### src/rtl/freq_meas_pkg.sv
// Shared encodings and default sizing for the frequency counter and its display path.
package freq_meas_pkg;

   typedef enum logic [1:0] {
      IDLE  = 2'd0,
      SETUP = 2'd1,
      GATE  = 2'd2,
      LATCH = 2'd3
   } state_t;

   localparam int TICK_DIV_DEF = 100000;
   localparam int GATE_W_DEF   = 16;
   localparam int CNT_W_DEF    = 32;

endpackage

### src/rtl/tick_prescaler.sv
// Divides the system clock into timebase ticks; one tick pulse every TICK_DIV enabled cycles.
module tick_prescaler
   import freq_meas_pkg::*;
#(
   parameter int TICK_DIV = TICK_DIV_DEF
) (
   input  logic clock,
   input  logic reset_n,
   input  logic clear,
   input  logic enable,
   output logic tick
);

   localparam int PW = (TICK_DIV > 1) ? $clog2(TICK_DIV) : 1;
   localparam logic [PW-1:0] LAST = PW'(TICK_DIV - 1);

   logic [PW-1:0] cnt;

   assign tick = enable && (cnt == LAST);

   always_ff @(posedge clock or negedge reset_n) begin
      if (!reset_n)           cnt <= '0;
      else if (clear || tick) cnt <= '0;
      else if (enable)        cnt <= cnt + 1'b1;
   end

endmodule

### src/rtl/freq_meas_ctrl.sv
// Gate-time sequencer: opens a gate of N timebase ticks, counts sig_in rising edges,
// and hands the latched count to the display side with a valid/ack handshake.
module freq_meas_ctrl
   import freq_meas_pkg::*;
#(
   parameter int TICK_DIV = TICK_DIV_DEF,
   parameter int GATE_W   = GATE_W_DEF,
   parameter int CNT_W    = CNT_W_DEF
) (
   input  logic              clock,
   input  logic              reset_n,
   input  logic              start,
   input  logic              abort,
   input  logic              continuous,
   input  logic [GATE_W-1:0] gate_ticks,
   input  logic              sig_in,
   input  logic              result_ack,
   output logic              busy,
   output logic              gate_open,
   output logic [CNT_W-1:0]  result,
   output logic              result_valid,
   output logic              overflow,
   output logic              overrun
);

   state_t            state, state_nx;
   logic              s1, s2, s3, rise, tick, sat, latch;
   logic [GATE_W-1:0] gate_cnt;
   logic [CNT_W-1:0]  edge_cnt;

   tick_prescaler #(.TICK_DIV(TICK_DIV)) u_presc (
      .clock   (clock),
      .reset_n (reset_n),
      .clear   (state == SETUP),
      .enable  (state == GATE),
      .tick    (tick)
   );

   assign busy      = (state != IDLE);
   assign gate_open = (state == GATE);
   assign rise      = s2 & ~s3;
   assign latch     = (state == LATCH) && !abort;

   always_ff @(posedge clock or negedge reset_n) begin
      if (!reset_n) begin
         s1 <= 1'b0;
         s2 <= 1'b0;
         s3 <= 1'b0;
      end else begin
         s1 <= sig_in;
         s2 <= s1;
         s3 <= s2;
      end
   end

   always_ff @(posedge clock or negedge reset_n) begin
      if (!reset_n) state <= IDLE;
      else          state <= state_nx;
   end

   always_comb begin
      state_nx = state;
      case (state)
         IDLE:    if (start) state_nx = SETUP;
         SETUP:   state_nx = GATE;
         GATE:    if (tick && gate_cnt == GATE_W'(1)) state_nx = LATCH;
         LATCH:   state_nx = continuous ? SETUP : IDLE;
         default: state_nx = IDLE;
      endcase
      if (abort && state != IDLE) state_nx = IDLE;
   end

   // A zero gate length is run as a single tick.
   always_ff @(posedge clock or negedge reset_n) begin
      if (!reset_n) begin
         gate_cnt <= '0;
         edge_cnt <= '0;
         sat      <= 1'b0;
      end else if (state == SETUP) begin
         gate_cnt <= (gate_ticks == '0) ? GATE_W'(1) : gate_ticks;
         edge_cnt <= '0;
         sat      <= 1'b0;
      end else if (state == GATE) begin
         if (tick) gate_cnt <= gate_cnt - 1'b1;
         if (rise) begin
            if (&edge_cnt) sat      <= 1'b1;
            else           edge_cnt <= edge_cnt + 1'b1;
         end
      end
   end

   always_ff @(posedge clock or negedge reset_n) begin
      if (!reset_n) begin
         result       <= '0;
         overflow     <= 1'b0;
         result_valid <= 1'b0;
         overrun      <= 1'b0;
      end else if (latch) begin
         result       <= edge_cnt;
         overflow     <= sat;
         result_valid <= 1'b1;
         if (result_valid && !result_ack) overrun <= 1'b1;
      end else if (result_ack && result_valid) begin
         result_valid <= 1'b0;
         overrun      <= 1'b0;
      end
   end

endmodule
### config.mk
export PLATFORM = asap7
export DESIGN_NAME = freq_meas_ctrl
export DESIGN_NICKNAME = d
export VERILOG_FILES = /design/src/rtl/freq_meas_pkg.sv /design/src/rtl/tick_prescaler.sv /design/src/rtl/freq_meas_ctrl.sv
export SDC_FILE = /design/constraint.sdc
export NUM_CORES = 1
export LEC_CHECK = 0
export BUFFER_PORTS_ARGS = -buffer_cell BUFx2_ASAP7_75t_R
export CORE_UTILIZATION = 50
export CORNER = BC
export CTS_CLUSTER_DIAMETER = 15
export DETAILED_ROUTE_END_ITERATION = 10
export PLACE_DENSITY = 0.74
export SYNTH_ARGS = -nofsm -noshare
export SYNTH_HDL_FRONTEND = slang
export SYNTH_HIERARCHICAL = 1
export SYNTH_MINIMUM_KEEP_SIZE = 0
export SYNTH_SLANG_ARGS = --single-unit
export TNS_END_PERCENT = 100
### constraint.sdc
# times in ps, capacitances in fF
create_clock -name clock -period 344 [get_ports clock]
set_clock_uncertainty 5 [all_clocks]
set_input_delay 17.2 -clock clock [delete_from_list [all_inputs] [get_ports clock]]
set_output_delay 17.2 -clock clock [all_outputs]
set_load 2 [all_outputs]
==> impl_metrics.tcl, run 1 <==
set metrics [dict create \
    syn_inst 536 \
    fin_crit_ps 304 \
    holdWs_ps -9.91 \
    status "finished, violations left" \
    fmax_ghz 3.29 \
    core.rowCount 46 \
    intPower_mw 0.875 \
    htree_levels 3 \
    synth_top_area_share_pct 49.9 \
    num_antenna_cells 0 \
    pwr-share-comb_pct 35.4 \
    cp_cell_sequence "INVx1 -> AND2x2 -> INVx1 -> OR4x1 -> NOR3x1 -> AND3x1 -> AND3x1 -> AND4x1 -> XNOR2x2 -> AO21x1" \
    wl_m4_um 138 \
    postLayoutCoreUtil_pct 61.1 \
    drt_wl_total_um 1500 \
    ys_top_cells_by_area "DFFASRHQNx1 (50%), OA21x2 (5.3%), NAND2x1 (5.0%), AND3x1 (3.7%), INVx1 (3.5%)" \
    start_util_pct 51.4 \
    top_layer "M5" \
    synth-seq-area-share_pct 49.9 \
    place.gp.congestion 0.519 \
    via_per_inst 6.88 \
    ys.flop_type "DFFASRHQNx1" \
    slew_violations 0 \
    grt_use_total_pct 8.77 \
    r2r_start "state[1]" \
    max_cap_viol_count 0 \
    critPathLaunchType "flip-flop" \
    cts_tree "built" \
    final_nets 760 \
    worstSetupPathType "flip-flop to flip-flop" \
    setup_viol 0 \
    ctsResizeCount 0 \
    hpwl_um 1030 \
    grt_pass1_wl_um 2460 \
    clock_sinks 106 \
    coreArea_sq_um 157 \
    violations "negative hold slack" \
    p_sw_mw 0.435 \
    fin_area_sq_um 95.9 \
    dp.cells 773 \
    dieArea_sq_um 216 \
    area_delta_synth_final_pct 18.9 \
    synth-seq-cells 106 \
    p_leak_nw 44.4 \
    p_per_area_nw_per_um2 13700 \
    fin_cells 833 \
    num_vias 5732 \
    clockBufferDepth 2 \
    io_pins 60 \
    place_area_sq_um 90.8 \
    relSlewSlack_pct 36.1 \
    swShare_pct 33.2 \
    seq_area_sq_um 40.2 \
    finalPower_mw 1.31 \
    worst_path_max_delay_cell "DFFASRHQNx1" \
    grt.overflow.total 0 \
    drc 0 \
    critPathRequiredTime_ps 375 \
    crit_path_max_fanout 12 \
    hold_violations 3 \
    worstMarginPinSlew_ps 205 \
    syn-cell-area_sq_um 80.6 \
    hold_class "input pin to asynchronous set/reset pin" \
    m3_length_um 763 \
    path_clk_slew_ps 22 \
    dr.pass1.iters 4 \
    synth-async-reset-ratio_pct 100 \
    die_y_um 14.7 \
    synth_top_cell_by_area "DFFASRHQNx1" \
    rsz0062_at_grt "false" \
    io_buffers 59 \
    drt-m2-wl_um 557 \
    die_w_um 14.7 \
    drive_gt1_share_pct 32.9 \
    timing.final.crit_share_pct 88.3 \
    insertion_delay_ps 49 \
    multiInputGateArea_sq_um 35.6 \
    fillCellCount 776 \
    wl_per_cell_um 1.80 \
    ant_nets 0 \
    grt_max_degree 107 \
    critPathMaxStageDelay_ps 46 \
    synth_warnings 33 \
    synth.distinct_cells 40 \
    pwr-share-seq_pct 44.0 \
    critPathArrivalTime_ps 335 \
    tns_ps 0 \
    grt_pass1_vias 5353 \
    cts_buffers 9 \
    p_clk_share_pct 20.7 \
    syn_avg_cell_area_sq_um 0.150 \
    cp-end-kind "flip-flop" \
    startpoint "state[1]" \
    root_buffer "BUFx4" \
    reg2regPathDepth 10 \
    vdd_drop_max_mv 3.06 \
    drtIter0Drc 150 \
]
## kinds of logic (layout without fill, tap and decap cells)
group,Yosys count,after routing,share of synthesized area [%]
other,2,106,0.109
buffers and inverters,89,190,5.90
AOI/OAI and AO/OA,121,121,16.8
DFF,106,106,49.9
xor gates and xnor gates,19,19,3.78
and+or+nand+nor,199,199,23.5
## flip-flops by register name (all words and copies together) (netlist names)
register	flops
edge_cnt	32
result	32
u_presc/cnt	17
gate_cnt	16
state	2
overflow	1
overrun	1
result_valid	1
s1	1
s2	1
s3	1
sat	1
## placed cells by master, fill, tap and decap left out, drive strengths merged, types with 3 or more instances in the layout
cell       synthesis  routed
BUF               24     124
DFFASRHQN        106     106
TIEHI              2     106
INV               65      66
NAND2             46      46
OA21              42      42
AND3              36      36
OR3               33      33
OR4               25      25
AO21              24      24
AND2              16      16
OAI21             16      16
XNOR2             15      15
OA211             14      14
OR2               14      14
AOI21             10      10
NOR2               9       9
OR5                7       7
AND4               6       6
NOR3               5       5
XOR2               4       4
AOI211             4       4
OAI22              3       3
## layer usage
metal / track usage, % / up-vias
M5: 2.60 / 0
M4: 2.44 / 39
M3: 18.4 / 325
M7: 0 / -
M2: 19.4 / 3237
M6: 0 / 0
M1: - / 2131
## layout make-up
cell class / count / area share, %
Inverter: 65 / 2.97
Clock inverter: 1 / 0.0760
Timing Repair Buffer: 110 / 8.52
Sequential cell: 106 / 41.9
Multi-Input combinational cell: 339 / 37.1
Tap cell: 92 / 2.80
Tie cell: 106 / 4.84
Clock buffer: 14 / 1.78
## power groups by stage
stage          sequential (mW)  clock [mW]  combinational (mW)
2_1_floorplan            0.575           0               0.334
3_3_place_gp             0.586           0               0.448
3_5_place_dp             0.587           0               0.452
4_1_cts                  0.576       0.272               0.466
5_1_grt                  0.582       0.284               0.489
6_report                 0.576       0.270               0.463
## critical path: cells and delay by family, from the launching register on
family	cells	cell delay [ps]
AND/OR/NAND/NOR	6	176
flip-flops	1	46
buffers and inverters	2	26
XOR/XNOR	1	22
AO/OA/AOI/OAI	1	13
## worst paths after layout
path / to / slack [ps]
setup / recovery: gate_cnt[13] / 40
hold / removal: result[31] / -10
setup reg to reg: gate_cnt[13] / 40
hold reg to reg: s2 / 27
max in group asynchronous: gate_cnt[14] / 284
min in group clock: state[0] / 2
## synth_stat cells (all sizes together), types with 4 or more instances
master and count:
AO21 24, OA211 14, AND2 16, DFFASRHQN 106, NOR2 9, OA21 42, OR4 25, AOI21 10
AND4 6, NOR3 5, OR2 14, XNOR2 15, AOI211 4, INV 65, OAI21 16, OR3 33
XOR2 4, OR5 7, NAND2 46, BUF 24, AND3 36
## metrics by stage
stage | setup WS [ps] | hold slack, ps
global placement | 52.5 | 13.3
detailed placement | 47.7 | 13.3
floorplan | 52.6 | -4.70
global route | 31.7 | 1.11
finish | 40.4 | -9.91
CTS | 44.2 | 0.110
## timing repair
action                    in CTS  in global routing
hold endpoints to repair     106                  1
hold buffers                  44                  1
setup buffers                  0                  0
Note: power is estimated with default switching activity, not from simulation.
==> run 2: changes to the inputs <==
CORE_UTILIZATION = 38   (was 50)
PLACE_DENSITY = 0.6   (was 0.74)
==> run 2 against run 1 <==
The run now ends clean. Count of clock-buffer cells in the layout did not move. Via count decreased by 3.3%. Sequential cell count stayed put. Maximum frequency grew 0.23%. Critical path depth shrank 1. Design area up 1.0%. Sequential power about the same. Register-to-register slack is essentially flat. First-iteration DRC count down 33%. Die area increased by 27%. Routed wire length is 2.9% higher. Utilization down 14 points. Critical endpoint unchanged.
==> impl_metrics.tcl, run 2 (synthesis results as in run 1) <==
set metrics [dict create \
    critPathRequiredTime_ps 376 \
    drc 0 \
    num_vias 5544 \
    wl_m4_um 95 \
    tns_ps 0 \
    critPathArrivalTime_ps 335 \
    m3_length_um 759 \
    fmax_ghz 3.30 \
    cts_buffers 9 \
    vdd_drop_max_mv 3.12 \
    area_delta_synth_final_pct 20.2 \
    reg2regPathDepth 9 \
    clockBufferDepth 2 \
    p_per_area_nw_per_um2 13800 \
    drtIter0Drc 101 \
    crit_path_max_fanout 12 \
    ant_nets 0 \
    max_cap_viol_count 0 \
    rsz0062_at_grt "false" \
    core.rowCount 53 \
    worstSetupPathType "flip-flop to flip-flop" \
    cts_tree "built" \
    grt_max_degree 47 \
    postLayoutCoreUtil_pct 46.6 \
    io_pins 60 \
    fin_ws_ps 41.1 \
    dr.pass1.iters 4 \
    drive_gt1_share_pct 33.5 \
    die_y_um 16.6 \
    status "finished, final reports clean" \
    relSlewSlack_pct 51.6 \
    clock_sinks 106 \
    critPathLaunchType "flip-flop" \
    slew_violations 0 \
    hpwl_um 1080 \
    insertion_delay_ps 52 \
    fin_crit_ps 303 \
    timing.final.crit_share_pct 88.1 \
    via_per_inst 6.50 \
    coreArea_sq_um 208 \
    final_nets 765 \
    final_cell_mix "BUFx2 (109), DFFASRHQNx1 (106), TIEHIx1 (106)" \
    grt.overflow.total 0 \
    worstMarginPinSlew_ps 155 \
    hold_class "input pin to asynchronous set/reset pin" \
    ctsResizeCount 0 \
    start_util_pct 38.8 \
    io_buffers 59 \
    path_clk_slew_ps 22 \
    grt_use_total_pct 6.90 \
    setup_viol 0 \
    drt-m2-wl_um 644 \
    htree_levels 3 \
    top_layer "M5" \
    num_antenna_cells 0 \
    root_buffer "BUFx4" \
    die_w_um 16.6 \
    p_leak_nw 44.8 \
    cts_setup_buffers 0 \
    layout_commonest_cell "BUFx2" \
    drt_wl_total_um 1540 \
    grt_pass1_vias 5192 \
    dieArea_sq_um 274 \
    place.gp.congestion 0.523 \
    cp-end-kind "flip-flop" \
    top_regs "edge_cnt (32), result (32), u_presc/cnt (17)" \
    grt_pass1_wl_um 2540 \
    hold_violations 0 \
    pre_cts_ws_ps 46.6 \
    wl_per_cell_um 1.81 \
]
-- run 2: power breakdown --
group / internal (mW) / switching [mW] / total, mW
Sequential: 0.506 / 0.0690 / 0.575
Clock: 0.142 / 0.154 / 0.296
Combinational: 0.248 / 0.218 / 0.465
Total: 0.896 / 0.441 / 1.34
-- run 2: layout make-up --
type                       count  area (sq um)
tie                          106          4.64
inverter                      65          2.84
sequential                   106          40.2
clock inverter                 2         0.175
fill                        1045           111
tap                          106          3.09
timing repair buffer         115          8.49
clock buffer                  14          1.87
multi-input combinational    339          35.6
-- run 2: worst max-delay path: stages, from the launching register on --
cell and delay (ps):
DFFASRHQNx1 62, AND2x2 30, INVx1 8, OR4x1 33, NOR3x1 12, AND3x1 43
AND3x1 30, AND4x1 26, XNOR2x2 22, AO21x1 13
-- run 2: final timing paths --
check,start,end,slack (ps)
worst max-delay path,state[0],gate_cnt[13],41
worst min-delay path,reset_n,result[23],3
worst max register to register,state[0],gate_cnt[13],41
worst min register to register,s2,s3,31
max in group asynchronous,reset_n,result[21],284
min in group clock,abort,state[1],4
-- run 2: repair_timing --
action | CTS | global route
setup endpoints to repair | 0 | 0
hold buffers | 48 | 1
endpoints found under the hold margin | 52 | 1
-- run 2: per-layer routing --
layer	GRT usage (%)	vias to the layer above
M2	16.5	3135
M7	0	-
M3	13.5	227
M1	-	2142
M6	0	0
M4	1.73	40
M5	2.18	0
-- run 2: stage by stage --
step	std cells	hold WS [ps]	total power, mW	cell area, sq um
after CTS	852	0.118	1.35	96.8
after floorplan	640	-4.70	0.909	85.1
after global routing	853	1.74	1.39	96.9
final	853	3.20	1.34	96.9
after detailed placement	788	13.3	1.04	91.2
after global placement	788	13.3	1.04	91.2
